### config.mk
export PLATFORM = asap7
export DESIGN_NAME = sb_tx_scheduler
export DESIGN_NICKNAME = d
export VERILOG_FILES = /design/src/rtl/sb_pkg.sv /design/src/rtl/sb_crc16.sv /design/src/rtl/sb_tx_scheduler.sv
export SDC_FILE = /design/constraint.sdc
export NUM_CORES = 1
export LEC_CHECK = 0
export BUFFER_PORTS_ARGS = -buffer_cell BUFx2_ASAP7_75t_R
export CORE_MARGIN = 3
export CORE_UTILIZATION = 55
export CORNER = TC
export DETAILED_ROUTE_END_ITERATION = 8
export PLACE_DENSITY = 0.77
export SLEW_MARGIN = 20
export SYNTH_ARGS = -nofsm -noshare
export SYNTH_HDL_FRONTEND = slang
export SYNTH_SLANG_ARGS = --single-unit
### constraint.sdc
# times in ps, capacitances in fF
create_clock -name sb_clk -period 450 [get_ports sb_clk]
set_input_delay 0 -clock sb_clk [delete_from_list [all_inputs] [get_ports sb_clk]]
set_output_delay 0 -clock sb_clk [all_outputs]
set_load 1 [all_outputs]
### src/rtl/sb_pkg.sv
// Sideband shared definitions: link symbols, tx state codes, CRC helper.
package sb_pkg;

  // Link symbols, shared with the receive transactions FSM
  localparam logic [7:0] DLE     = 8'hFE;
  localparam logic [7:0] STX_CMD = 8'h05;
  localparam logic [7:0] STX_RSP = 8'h04;
  localparam logic [7:0] ETX     = 8'h40;
  localparam logic [7:0] LSE     = 8'h80;
  localparam logic [7:0] CLSE    = 8'h7F;

  localparam logic [15:0] CRC_POLY = 16'h8005;

  // Transmit scheduler states
  typedef logic [2:0] tx_state_t;
  localparam tx_state_t ST_DISC  = 3'd0;
  localparam tx_state_t ST_IDLE  = 3'd1;
  localparam tx_state_t ST_HDR   = 3'd2;
  localparam tx_state_t ST_BODY  = 3'd3;
  localparam tx_state_t ST_STUFF = 3'd4;
  localparam tx_state_t ST_CRC   = 3'd5;
  localparam tx_state_t ST_TRAIL = 3'd6;
  localparam tx_state_t ST_GAP   = 3'd7;

  typedef enum logic [1:0] {
    REQ_LT  = 2'd0,
    REQ_RSP = 2'd1,
    REQ_CMD = 2'd2
  } req_kind_t;

  // Payload captured at grant; last = index of the final body byte
  typedef struct packed {
    req_kind_t   kind;
    logic [7:0]  addr;
    logic [7:0]  ctrl;
    logic [23:0] data;
    logic [2:0]  last;
  } tx_frame_t;

  // One byte of CRC-16 (poly 8005), MSB of the byte first
  function automatic logic [15:0] crc16_byte(input logic [15:0] c, input logic [7:0] d);
    logic [15:0] r;
    r = c;
    for (int i = 7; i >= 0; i--) begin
      r = {r[14:0], 1'b0} ^ ((r[15] ^ d[i]) ? CRC_POLY : 16'h0000);
    end
    return r;
  endfunction

endpackage

### src/rtl/sb_crc16.sv
// Byte-wide CRC-16 accumulator, reseeded on init.
module sb_crc16
  import sb_pkg::*;
#(
  parameter logic [15:0] CRC_INIT = 16'hFFFF
)(
  input  logic        clk,
  input  logic        rst,
  input  logic        init,
  input  logic        en,
  input  logic [7:0]  din,
  output logic [15:0] crc
);

  // Seed on init (wins over en), otherwise fold one byte per enabled cycle
  always_ff @(posedge clk or negedge rst) begin
    if (!rst)      crc <= CRC_INIT;
    else if (init) crc <= CRC_INIT;
    else if (en)   crc <= crc16_byte(crc, din);
  end

endmodule

### src/rtl/sb_tx_scheduler.sv
// Sideband transmit scheduler: arbitrates LT / AT response / AT command and
// emits the framed, DLE-stuffed byte stream over valid/ready.
module sb_tx_scheduler
  import sb_pkg::*;
#(
  parameter int          MIN_GAP  = 2,
  parameter logic [15:0] CRC_INIT = 16'hFFFF
)(
  input  logic        sb_clk,
  input  logic        rst,
  input  logic        disconnect,
  input  logic        lt_req,
  output logic        lt_ack,
  input  logic        rsp_req,
  input  logic [7:0]  rsp_addr,
  input  logic [23:0] rsp_rdata,
  output logic        rsp_ack,
  input  logic        cmd_req,
  input  logic [7:0]  cmd_addr,
  input  logic        cmd_write,
  input  logic [23:0] cmd_wdata,
  output logic        cmd_ack,
  output logic [7:0]  sbtx_data,
  output logic        sbtx_valid,
  input  logic        sbtx_ready,
  output logic        busy,
  output logic        tx_abort
);

  tx_state_t   state;
  logic [2:0]  idx;        // byte position within the current state
  tx_frame_t   frm;
  logic        stuff_crc;  // the stuffed byte was a CRC byte
  logic [3:0]  gap_cnt;
  logic [7:0]  cur_byte;
  logic [15:0] crc;
  logic        take, is_fe, grant, crc_en;

  assign busy       = (state == ST_HDR) || (state == ST_BODY) || (state == ST_STUFF) ||
                      (state == ST_CRC) || (state == ST_TRAIL);
  assign sbtx_valid = busy;
  assign sbtx_data  = cur_byte;
  assign take       = sbtx_valid & sbtx_ready;
  assign is_fe      = (cur_byte == DLE);
  assign grant      = (state == ST_IDLE) & ~disconnect & (lt_req | rsp_req | cmd_req);

  // CRC covers STX and the unstuffed body bytes only
  assign crc_en = take & (frm.kind != REQ_LT) &
                  (((state == ST_HDR) && (idx == 3'd1)) || (state == ST_BODY));

  sb_crc16 #(.CRC_INIT(CRC_INIT)) u_crc (
    .clk  (sb_clk),
    .rst  (rst),
    .init (grant),
    .en   (crc_en),
    .din  (cur_byte),
    .crc  (crc)
  );

  // Byte currently presented to the serializer
  always_comb begin
    cur_byte = 8'h00;
    case (state)
      ST_HDR: begin
        if (idx == 3'd0)              cur_byte = DLE;
        else if (frm.kind == REQ_LT)  cur_byte = LSE;
        else if (frm.kind == REQ_RSP) cur_byte = STX_RSP;
        else                          cur_byte = STX_CMD;
      end
      ST_BODY: begin
        if (frm.kind == REQ_LT) cur_byte = CLSE;
        else begin
          case (idx)
            3'd0:    cur_byte = frm.addr;
            3'd1:    cur_byte = frm.ctrl;
            3'd2:    cur_byte = frm.data[7:0];
            3'd3:    cur_byte = frm.data[15:8];
            default: cur_byte = frm.data[23:16];
          endcase
        end
      end
      ST_STUFF: cur_byte = DLE;
      ST_CRC:   cur_byte = (idx == 3'd0) ? crc[7:0] : crc[15:8];
      ST_TRAIL: cur_byte = (idx == 3'd0) ? DLE : ETX;
      default:  cur_byte = 8'h00;
    endcase
  end

  // Frame sequencer; disconnect overrides every state and kills an open frame
  always_ff @(posedge sb_clk or negedge rst) begin
    if (!rst) begin
      state     <= ST_DISC;
      idx       <= 3'd0;
      frm       <= '0;
      stuff_crc <= 1'b0;
      gap_cnt   <= 4'd0;
      lt_ack    <= 1'b0;
      rsp_ack   <= 1'b0;
      cmd_ack   <= 1'b0;
      tx_abort  <= 1'b0;
    end else begin
      lt_ack   <= 1'b0;
      rsp_ack  <= 1'b0;
      cmd_ack  <= 1'b0;
      tx_abort <= 1'b0;
      if (disconnect) begin
        state    <= ST_DISC;
        idx      <= 3'd0;
        tx_abort <= busy;
      end else begin
        case (state)
          ST_DISC: state <= ST_IDLE;

          ST_IDLE: begin
            idx <= 3'd0;
            if (lt_req) begin
              frm   <= '{kind: REQ_LT, addr: 8'h00, ctrl: 8'h00, data: 24'h0, last: 3'd0};
              state <= ST_HDR;
            end else if (rsp_req) begin
              frm   <= '{kind: REQ_RSP, addr: rsp_addr, ctrl: 8'h80, data: rsp_rdata, last: 3'd4};
              state <= ST_HDR;
            end else if (cmd_req) begin
              frm   <= '{kind: REQ_CMD, addr: cmd_addr, ctrl: {cmd_write, 7'd0},
                         data: cmd_wdata, last: (cmd_write ? 3'd4 : 3'd1)};
              state <= ST_HDR;
            end
          end

          ST_HDR: if (take) begin
            if (idx == 3'd0) idx <= 3'd1;
            else begin
              idx   <= 3'd0;
              state <= ST_BODY;
            end
          end

          ST_BODY: if (take) begin
            if (frm.kind == REQ_LT) begin
              lt_ack  <= 1'b1;
              gap_cnt <= 4'd0;
              state   <= ST_GAP;
            end else if (is_fe) begin
              stuff_crc <= 1'b0;
              state     <= ST_STUFF;
            end else if (idx == frm.last) begin
              idx   <= 3'd0;
              state <= ST_CRC;
            end else begin
              idx <= idx + 3'd1;
            end
          end

          // idx still points at the byte being duplicated
          ST_STUFF: if (take) begin
            if (stuff_crc) begin
              if (idx == 3'd0) begin
                idx   <= 3'd1;
                state <= ST_CRC;
              end else begin
                idx   <= 3'd0;
                state <= ST_TRAIL;
              end
            end else if (idx == frm.last) begin
              idx   <= 3'd0;
              state <= ST_CRC;
            end else begin
              idx   <= idx + 3'd1;
              state <= ST_BODY;
            end
          end

          ST_CRC: if (take) begin
            if (is_fe) begin
              stuff_crc <= 1'b1;
              state     <= ST_STUFF;
            end else if (idx == 3'd0) begin
              idx <= 3'd1;
            end else begin
              idx   <= 3'd0;
              state <= ST_TRAIL;
            end
          end

          ST_TRAIL: if (take) begin
            if (idx == 3'd0) idx <= 3'd1;
            else begin
              idx     <= 3'd0;
              gap_cnt <= 4'd0;
              state   <= ST_GAP;
              rsp_ack <= (frm.kind == REQ_RSP);
              cmd_ack <= (frm.kind == REQ_CMD);
            end
          end

          // MIN_GAP cycles here; the ack goes out in the first one
          ST_GAP: begin
            if (gap_cnt == 4'(MIN_GAP - 1)) begin
              gap_cnt <= 4'd0;
              state   <= ST_IDLE;
            end else begin
              gap_cnt <= gap_cnt + 4'd1;
            end
          end

          default: state <= ST_DISC;
        endcase
      end
    end
  end

endmodule

==> results of run 1 <==
## cell usage in the layout (no fill, tap or decap), types with 5 or more instances in the layout
cell type | Yosys | routed
AO21x1 | 88 | 88
NOR2x1 | 8 | 8
BUFx3 | 7 | 31
TIEHIx1 | 1 | 67
AND4x1 | 11 | 11
AO221x1 | 7 | 7
NAND2x1 | 15 | 15
OAI21x1 | 17 | 17
OR5x1 | 5 | 5
AOI21x1 | 20 | 20
BUFx4 | 0 | 9
OA21x2 | 11 | 11
DFFASRHQNx1 | 67 | 67
INVx1 | 65 | 65
AND3x1 | 55 | 55
XOR2x2 | 5 | 5
AO32x1 | 5 | 5
BUFx2 | 37 | 134
AND2x2 | 54 | 54
OA211x2 | 19 | 19
OR3x1 | 26 | 26
OR2x2 | 10 | 9
XNOR2x2 | 15 | 15
BUFx6f | 5 | 6
## kinds of logic (layout without fill, tap and decap cells)
logic type	after synthesis	in the layout	synth area share, %
buffers and inverters	116	250	9.41
other	1	67	0.0588
AND/OR/NAND/NOR	200	200	24.9
AO/OA/AOI/OAI	181	181	25.7
flip-flops	67	67	34.1
XOR/XNOR	26	27	5.72
## per-stage QoR
| step | setup WS, ps | area [um^2] | utilization [%] |
|---|---|---|---|
| 6_report | 6.64 | 90.7 | 69.2 |
| 5_1_grt | 0.232 | 90.7 | 69.2 |
| 4_1_cts | 1.04 | 90.0 | 68.7 |
| 3_5_place_dp | -1.21 | 84.7 | 64.7 |
| 3_3_place_gp | 4.44 | 84.7 | 64.7 |
| 2_1_floorplan | 19.0 | 77.3 | - |
## routing by layer
metal,up-vias,wire length (um)
M7,-,0
M6,0,0
M5,0,105
M4,64,291
M3,465,928
M2,3329,570
M1,2365,-
## what timing repair did
| action | in CTS | in global routing |
|---|---|---|
| hold buffers | 47 | 0 |
| resized for setup | 0 | 2 |
| endpoints found under the setup margin | 1 | 7 |
| pin swaps | 1 | 2 |
| setup buffers | 3 | 5 |
| cloned | 1 | 0 |
| hold endpoints to repair | 72 | 0 |
## state kept, by name, indices dropped and copies added, names as in the netlist, 3 cells and up
| register | count |
|---|---|
| frm | 36 |
| u_crc.crc | 16 |
| gap_cnt | 4 |
| idx | 3 |
| state | 3 |
## power by group through the flow
stage | logic (mW) | registers, mW | clock network (mW)
detailed placement | 0.822 | 0.303 | 0
CTS | 0.853 | 0.298 | 0.109
global placement | 0.809 | 0.302 | 0
finish | 0.867 | 0.296 | 0.109
global route | 0.900 | 0.299 | 0.116
floorplan | 0.721 | 0.286 | 0
## worst max-delay path by stage
| stage | start | endpoint | slack (ps) | cells after the start |
|---|---|---|---|---|
| floorplan | idx[1] | u_crc.crc[15] | 19 | 14 |
| CTS | state[1] | u_crc.crc[15] | 1 | 10 |
| global route | idx[1] | u_crc.crc[15] | 0.2 | 11 |
| finish | idx[1] | u_crc.crc[15] | 7 | 11 |
| detailed placement | idx[0] | u_crc.crc[15] | -1 | 11 |
| global placement | idx[0] | u_crc.crc[15] | 4 | 11 |
## tightest hold or removal path, cell delays in order
cell and delay, ps:
BUFx2 15, BUFx2 25, BUFx2 25, AND3x1 15
## synthesized netlist by cell type (all sizes together)
cell type and instances:
AND2 54, AND3 57, AND4 11, AND5 5
AO21 88, AO211 2, AO22 3, AO221 7
AO222 1, AO32 5, AOI21 20, AOI22 1
BUF 49, DFFASRHQN 67, INV 67, NAND2 17
NAND3 3, NOR2 8, OA21 11, OA211 19
OA22 4, OA33 1, OAI21 17, OAI22 2
OR2 10, OR3 26, OR4 4, OR5 5
TIEHI 1, XNOR2 18, XOR2 8
## area by class of cell
| type | count | share of cell area (%) |
|---|---|---|
| Clock buffer | 12 | 1.37 |
| Clock inverter | 2 | 0.177 |
| Inverter | 67 | 3.26 |
| Multi-Input combinational cell | 408 | 46.7 |
| Sequential cell | 67 | 28.0 |
| Tap cell | 84 | 2.70 |
| Tie cell | 67 | 3.23 |
| Timing Repair Buffer | 169 | 14.6 |
==> results.txt, run 1 <==
outcome = completed
Worst Path Required = 497 ps
vias per inst = 7.10
total vias in the final route = 6223
Syn Inst Count = 591
register area share after synthesis = 34.1%
Reg clk slew, reported paths = 21 ps
RSZ-0062 raised after global routing = no
Hold Violations, Final = 0
M4 Use GR = 4.07%
grt ovf = 0
Sw Pwr = 0.542 mW
beginning of the worst hold path = disconnect
Die Ht = 17.6 um
Sequential Power Share = 23.3%
hold path depth = 4
Final Max Slew Viols = 0
Crit path top cell by count = AND3x2
setup TNS after final layout = 0 ps
Iteration-0 DRC Markers = 121
R2R depth = 11
FF/Latch Area = 25.4 um^2
Rel. slew slack = 29.9%
worst slew pin tran = 224 ps
M2 usage = 14.1%
Initial Util = 56.8%
crit start category = register
clk root buf = BUFx4
Worst path top cell family by delay = XOR/XNOR gates
full die area = 311 um^2
flop2flop setup slack = 7 ps
crit-path max FO = 18
proportion of layout cells with a drive suffix above 1 = 39.5%
routed len/inst = 2.16 um
critical setup path kind = register to register
H-tree lvl count = 3
max-cap viol count = 0
M3 GRT Util = 14.7%
synthesized area per cell = 0.126 um^2
P_leak = 70.9 nW
first-pass GRT wire length = 2930 um
Detail Route Antenna Nets = 0
f_max = 2.26 GHz
vias in the first global route = 5834
Tot Pwr = 1.27 mW
GRT Total Usage = 7.35%
Placed Instances = 806
Num CTS Buffers = 9
area of the multi-input gates = 42.4 um^2
synthesis-stage register bit count = 67
Area growth syn-to-layout = 21.9%
worst clock skew = 3.83 ps
crit path buf inv count = 2
core area = 131 um^2
power per cell area = 14000 nW/um^2
CTS tree = built
Mapped Area = 74.4 um^2
post-synth cell types = 39
WHS Endpoint = tx_abort
Crit path largest cell delay = 66 ps
Yosys top cell area share = 34.1%
WHS = 1.96 ps
top post-synthesis cells by area = DFFASRHQNx1 (34%), AO21x1 (10%), AND3x1 (6.5%)
worst hold path class = input port to register
Final min period = 443 ps
largest area contributor in the synthesized netlist = DFFASRHQNx1
clock power share = 8.6%
number of detailed-route iterations in the first pass = 4
DP HPWL = 1470 um
Clock Sinks = 67
final cell count without fillers = 876
WP data arrival = 490 ps
Logic pwr share = 68.2%
nets = 861
Antenna diodes = 0
# IOs = 86
Die X = 17.6 um
Longest Clk Path Bufs = 2
VDD IR max = 0.00516 V
final WL = 1900 um
Clk Latency, worst-skew pair = 63 ps
CP cell instances = BUFx6f > AND3x2 > BUFx3 > OAI21x1 > AO222x2 > XOR2x1 > XOR2x2 > XNOR2x2 > XNOR2x1 > OA211x2 > AND3x2
switch share = 42.6%
reg-to-reg endpoint = u_crc.crc[15]
Most Crowded Layer GR = M3
largest net degree at the start of global routing = 41
worst-path cell with the longest stage delay = DFFASRHQNx1
Worst Setup End Kind = register
routability cong. = 0.566
Reg2Reg Launch Point = idx[1]
Port-buffer cells = 85
Yosys warning count = 1
Power Internal = 0.730 mW
Final Setup Violations = 0
Cell Rows = 42
period utilization = 98.5%
Filler cells = 706
drc violations = 0
(Power assumes the default switching activity.)
==> run 2: changes to the inputs <==
--- a/config.mk
+++ b/config.mk
@@ -7,10 +7,10 @@
 export LEC_CHECK = 0
 export BUFFER_PORTS_ARGS = -buffer_cell BUFx2_ASAP7_75t_R
 export CORE_MARGIN = 3
-export CORE_UTILIZATION = 55
+export CORE_UTILIZATION = 59
 export CORNER = TC
 export DETAILED_ROUTE_END_ITERATION = 8
-export PLACE_DENSITY = 0.77
+export PLACE_DENSITY = 0.81
 export SLEW_MARGIN = 20
 export SYNTH_ARGS = -nofsm -noshare
 export SYNTH_HDL_FRONTEND = slang
==> run 2 against run 1 <==
Net effect:
- global-route usage increased by 0.10 points
- via count up 1.5%
- sequential power barely moved
- clock-buffer cell count up 1
- setup slack lost 1.3 ps
- register-to-register slack is essentially flat
- utilization is 7.1 points higher
- first-iteration DRC count grew 44%
- flip-flop and latch count is the same
- hold slack got worse by 0.98 ps
- die area fell by 4.5%
- clock power is 9% higher
==> results.txt, run 2 (synthesized netlist as in run 1, its figures left out) <==
CTS tree = built
Final Setup Violations = 0
Clk Latency, worst-skew pair = 64 ps
nets = 878
outcome = completed
Detail Route Antenna Nets = 0
Largest Register = frm
Final Max Slew Viols = 0
Iteration-0 DRC Markers = 174
P_leak = 73.2 nW
routed length on M2 = 559 um
Cell Rows = 40
VDD IR max = 0.0129 V
M3 wire length = 941 um
Die Ht = 17.2 um
Worst Setup End Kind = register
largest net degree at the start of global routing = 41
Die X = 17.2 um
crit start category = register
routability cong. = 0.586
max-cap viol count = 0
H-tree lvl count = 3
Worst Path Required = 498 ps
biggest registers after layout = frm: 36 flops, u_crc.crc: 16 flops, gap_cnt: 4 flops
area of the multi-input gates = 42.4 um^2
worst slew pin tran = 225 ps
CP cell instances = BUFx3 > INVx1 > OR3x1 > NAND3x1 > AO221x1 > XOR2x1 > XNOR2x2 > XNOR2x2 > XNOR2x1 > OA211x2 > AND3x2
proportion of layout cells with a drive suffix above 1 = 41.1%
number of detailed-route iterations in the first pass = 4
worst-path cell with the longest stage delay = DFFASRHQNx1
GRT Total Usage = 7.45%
DP HPWL = 1440 um
Placed Instances = 804
Clock Sinks = 67
clk root buf = BUFx4
Crit path largest cell delay = 77 ps
power per cell area = 14200 nW/um^2
drc violations = 0
routed wl M4 = 315 um
f_max = 2.25 GHz
Antenna diodes = 0
vias per inst = 7.09
Num CTS Buffers = 9
Rel. slew slack = 29.6%
worst hold path class = input port to register
crit-path max FO = 7
routed len/inst = 2.14 um
Filler cells = 598
Reg clk slew, reported paths = 22 ps
first-pass GRT wire length = 2920 um
Finished Core Util = 76.3%
final cell count without fillers = 891
Hold Violations, Final = 0
Longest Clk Path Bufs = 2
critical setup path kind = register to register
Final min period = 445 ps
FF/Latch Area = 25.4 um^2
WP data arrival = 492 ps
core area = 121 um^2
grt ovf = 0
full die area = 297 um^2
commonest non-fill, non-tap cell in the layout = BUFx2
final WL = 1910 um
vias in the first global route = 5810
Area growth syn-to-layout = 23.8%
worst clock skew = 4.16 ps
commonest non-fill, non-tap cells in the layout = BUFx2 (142), AO21x1 (88), DFFASRHQNx1 (67), TIEHIx1 (67), INVx1 (64)
Port-buffer cells = 85
Crit path top cell by count = XNOR2x2
total vias in the final route = 6319
number of flip-flops in the largest register = 36
Initial Util = 61.6%
# IOs = 86
period utilization = 98.8%
[run 2: worst max-delay path: cells and delay by family, from the launching register on]
kind | cells | cell delay, ps
AO/OA/AOI/OAI | 2 | 67
XOR/XNOR | 4 | 143
buffers and inverters | 2 | 59
flip-flops | 1 | 77
AND/OR/NAND/NOR | 3 | 81
[run 2: through the flow]
stage	cell area, um^2	setup WS [ps]	power, mW	TNS [ps]	hold slack [ps]
detailed placement	84.6	-2.37	1.10	-2.37	27.7
finish	92.1	5.32	1.31	0	0.981
global route	92.1	-1.58	1.35	-2.71	-0.376
CTS	90.3	0.0623	1.25	0	0.100
global placement	84.6	4.85	1.09	0	28.1
floorplan	77.3	19.0	1.01	0	-26.7
[run 2: path summary, 6_finish.rpt]
check | cells after the start | endpoint | from | slack (ps)
worst max-delay path | 11 | u_crc.crc[15] | idx[0] | 5
worst min-delay path | 5 | frm[8] | rsp_rdata[5] | 1
worst max register to register | 11 | u_crc.crc[15] | idx[0] | 5
worst min register to register | 1 | u_crc.crc[13] | u_crc.crc[5] | 58
max in group asynchronous | 5 | cmd_ack | rst | 349
min in group asynchronous | 4 | u_crc.crc[0] | rst | 4
[run 2: layer usage]
metal	vias to the layer above	share of wire, %	global-route usage [%]
M6	0	0	0
M1	2400	-	-
M5	4	4.7	3.05
M3	522	49	14.9
M7	-	0	0
M4	70	17	4.16
M2	3323	29	14.3
[run 2: repair_timing]
item / in CTS / in global routing
pin swaps: 1 / 4
hold buffers: 51 / 3
endpoints found under the hold margin: 77 / 3
resized for setup: 0 / 5
setup buffers: 2 / 14
setup endpoints to repair: 1 / 4
cloned: 1 / 0
[run 2: area by class of cell]
class                   instances  share of cell area, %
clock buffers                  13                   1.42
clock inverters                 3                  0.301
inverters                      67                   3.23
multi-input cells             408                   46.0
flip-flops and latches         67                   27.6
well taps                      80                   2.53
tie cells                      67                   3.18
repair buffers                186                   15.8
[run 2: power breakdown]
group | switching (mW) | leakage (nW) | total (mW) | internal [mW]
clock network | 0.0655 | 1.85 | 0.119 | 0.0534
logic | 0.431 | 60.1 | 0.890 | 0.459
registers | 0.0540 | 11.2 | 0.296 | 0.242
total | 0.551 | 73.2 | 1.31 | 0.754
==> run 3: changes to the inputs <==
--- a/config.mk
+++ b/config.mk
@@ -5,12 +5,13 @@
 export SDC_FILE = /design/constraint.sdc
 export NUM_CORES = 1
 export LEC_CHECK = 0
-export BUFFER_PORTS_ARGS = -buffer_cell BUFx2_ASAP7_75t_R
+export ABC_AREA = 1
 export CORE_MARGIN = 3
-export CORE_UTILIZATION = 59
+export CORE_UTILIZATION = 60
 export CORNER = TC
 export DETAILED_ROUTE_END_ITERATION = 8
-export PLACE_DENSITY = 0.81
+export DONT_BUFFER_PORTS = 1
+export PLACE_DENSITY = 0.76
 export SLEW_MARGIN = 20
 export SYNTH_ARGS = -nofsm -noshare
 export SYNTH_HDL_FRONTEND = slang
==> run 3 against run 2 <==
Net effect:
- the flow now finishes with violations (hold timing)
- non-clock buffer count is 41 higher
- synthesized cell count is 13% lower
- power is 5.6% lower
- sequential power is 5% lower
- flip-flop and latch count stayed put
- clock skew is 0.20 ps higher
- largest power group unchanged
- global-route usage is 0.20 points higher
- clock-buffer cell count is 1 lower
==> results.txt, run 3 <==
outcome = complete, but fails checks
failing checks = hold timing
Antenna diodes = 0
Detail Route Antenna Nets = 0
flop2flop setup slack = 12 ps
Sequential Power Share = 22.8%
# IOs = 86
Num CTS Buffers = 9
crit start category = register
period utilization = 97.4%
Reg2Reg Launch Point = idx[1]
max-cap viol count = 0
Clock Sinks = 67
Filler cells = 420
number of detailed-route iterations in the first pass = 5
VDD IR max = 0.00829 V
vias in the first global route = 5504
H-tree lvl count = 3
Port-buffer cells = 0
reg-to-reg endpoint = u_crc.crc[15]
crit-path max FO = 7
Logic pwr share = 66.2%
area of the multi-input gates = 39.9 um^2
Sw Pwr = 0.557 mW
Final Setup Violations = 0
Worst Path Required = 497 ps
WP data arrival = 485 ps
total vias in the final route = 6397
largest area contributor in the synthesized netlist = DFFASRHQNx1
Yosys top cell area share = 35.7%
Worst Setup End Kind = register
f_max = 2.28 GHz
synth cell count leaders = DFFASRHQNx1 (67), NOR2x1 (67), INVx1 (62)
Syn Inst Count = 515
routed length on M2 = 574 um
Iteration-0 DRC Markers = 282
Power Internal = 0.675 mW
Die X = 16.9 um
DP HPWL = 1310 um
routed len/inst = 2.44 um
Final min period = 438 ps
core area = 114 um^2
Die Ht = 16.9 um
Hold Violations, Final = 1
vias per inst = 7.29
setup TNS after final layout = 0 ps
synthesized area per cell = 0.138 um^2
FF/Latch Area = 25.4 um^2
post-synth cell types = 41
final WL = 2140 um
GRT Total Usage = 7.65%
full die area = 285 um^2
proportion of layout cells with a drive suffix above 1 = 41.8%
routability cong. = 0.576
Initial Util = 62.2%
worst hold path class = input port to asynchronous set/reset pin
biggest registers after layout = frm: 36 flops, u_crc.crc: 16 flops, gap_cnt: 4 flops
worst slew pin tran = 118 ps
top post-synthesis cells by area = DFFASRHQNx1 (36%), NOR2x1 (8.2%), AO221x1 (7.2%)
number of flip-flops in the largest register = 36
worst clock skew = 4.36 ps
commonest non-fill, non-tap cell in the layout = BUFx2
clock power share = 11.0%
Largest Register = frm
grt ovf = 0
R2R depth = 17
Clk Latency, worst-skew pair = 65 ps
Area growth syn-to-layout = 31.6%
register area share after synthesis = 35.7%
synthesis-stage register bit count = 67
nets = 866
Final Max Slew Viols = 0
asr flop ratio synth = 100%
commonest non-fill, non-tap cells in the layout = BUFx2 (182), DFFASRHQNx1 (67), TIEHIx1 (67)
Reg clk slew, reported paths = 24 ps
Synth Flop Type = DFFASRHQNx1
Cell Rows = 39
Rel. slew slack = 63.0%
Yosys warning count = 1
drc violations = 0
switch share = 45.2%
P_leak = 75.7 nW
WHS = -0.594 ps
M3 wire length = 1080 um
Longest Clk Path Bufs = 2
critical setup path kind = register to register
CTS tree = built
first-pass GRT wire length = 2810 um
largest net degree at the start of global routing = 68
clk root buf = BUFx4
power per cell area = 13200 nW/um^2
routed wl M4 = 392 um
Mapped Area = 71.1 um^2
==> run 3: changes by cell type in the layout (fill, tap and decap cells not counted), sizes merged, moves of 28 or more <==
cell | previous run | this run
AND3 | 57 | 12
NAND2 | 17 | 46
NOR2 | 8 | 70
AO21 | 88 | 26
AND2 | 54 | 10
BUF | 199 | 239
AO221 | 7 | 35
==> run 3: repair_timing <==
action                                  CTS  global route
setup buffers                             1            15
pin swaps                                 0            12
hold buffers                            136            48
endpoints found under the hold margin   115            16
endpoints found under the setup margin    1             7
==> run 3: cell type report <==
| cell class | instances | share of cell area [%] |
|---|---|---|
| Multi-Input combinational cell | 350 | 42.7 |
| Sequential cell | 67 | 27.2 |
| Timing Repair Buffer | 227 | 19.0 |
| Inverter | 72 | 3.60 |
| Tie cell | 67 | 3.13 |
| Tap cell | 78 | 2.43 |
| Clock buffer | 12 | 1.57 |
| Clock inverter | 4 | 0.405 |
==> run 3: per-layer routing <==
metal  track usage [%]  part of all wire, %
M5                2.67                  4.7
M3                15.8                   50
M4                4.29                   18
M7                   0                    0
M2                14.6                   27
M6                   0                    0
==> run 3: kinds of logic after synthesis <==
logic type / Yosys count / share of synthesized area [%]
AND/OR/NAND/NOR: 171 / 24.8
AO/OA/AOI/OAI: 165 / 27.8
other: 1 / 0.0615
buffers and inverters: 97 / 8.49
flip-flops: 67 / 35.7
XOR/XNOR: 14 / 3.18
==> run 3: power groups by stage <==
stage / combinational, mW / clock (mW) / sequential, mW
2_1_floorplan: 0.568 / 0 / 0.274
3_3_place_gp: 0.614 / 0 / 0.283
3_5_place_dp: 0.623 / 0 / 0.283
4_1_cts: 0.723 / 0.134 / 0.279
5_1_grt: 0.844 / 0.140 / 0.282
6_report: 0.815 / 0.136 / 0.281
==> run 3: worst max-delay path: stages (launching register included) <==
cell         delay (ps)
DFFASRHQNx1          58
BUFx3                27
BUFx3                31
NOR2x2               25
BUFx3                25
NAND2x1              10
OA21x2               24
AOI21x1              11
OAI21x1              19
NAND2x2              18
XOR2x2               39
NAND3x1              29
AOI21x1              22
NOR3x1               19
OAI21x1              17
NAND2x1              20
AOI21x1              13
AOI21x1              13
==> run 3: how the worst max path moves through the flow <==
stage	startpoint	to	slack, ps
6_report	idx[1]	u_crc.crc[15]	12
5_1_grt	idx[1]	u_crc.crc[15]	-4
4_1_cts	idx[0]	u_crc.crc[15]	3
3_5_place_dp	idx[2]	u_crc.crc[15]	-0.2
3_3_place_gp	idx[2]	u_crc.crc[15]	9
2_1_floorplan	idx[1]	u_crc.crc[15]	23
==> run 3: per-stage QoR <==
| step | instances | cell area [um^2] | utilization [%] | setup slack (ps) | total power, mW |
|---|---|---|---|---|---|
| 5_1_grt | 877 | 93.5 | 81.8 | -4.05 | 1.27 |
| 2_1_floorplan | 581 | 74.0 | - | 23.0 | 0.842 |
| 3_3_place_gp | 661 | 76.1 | 66.6 | 8.84 | 0.897 |
| 4_1_cts | 814 | 88.2 | 77.2 | 3.43 | 1.14 |
| 6_report | 877 | 93.5 | 81.8 | 11.6 | 1.23 |
| 3_5_place_dp | 661 | 76.1 | 66.6 | -0.194 | 0.906 |
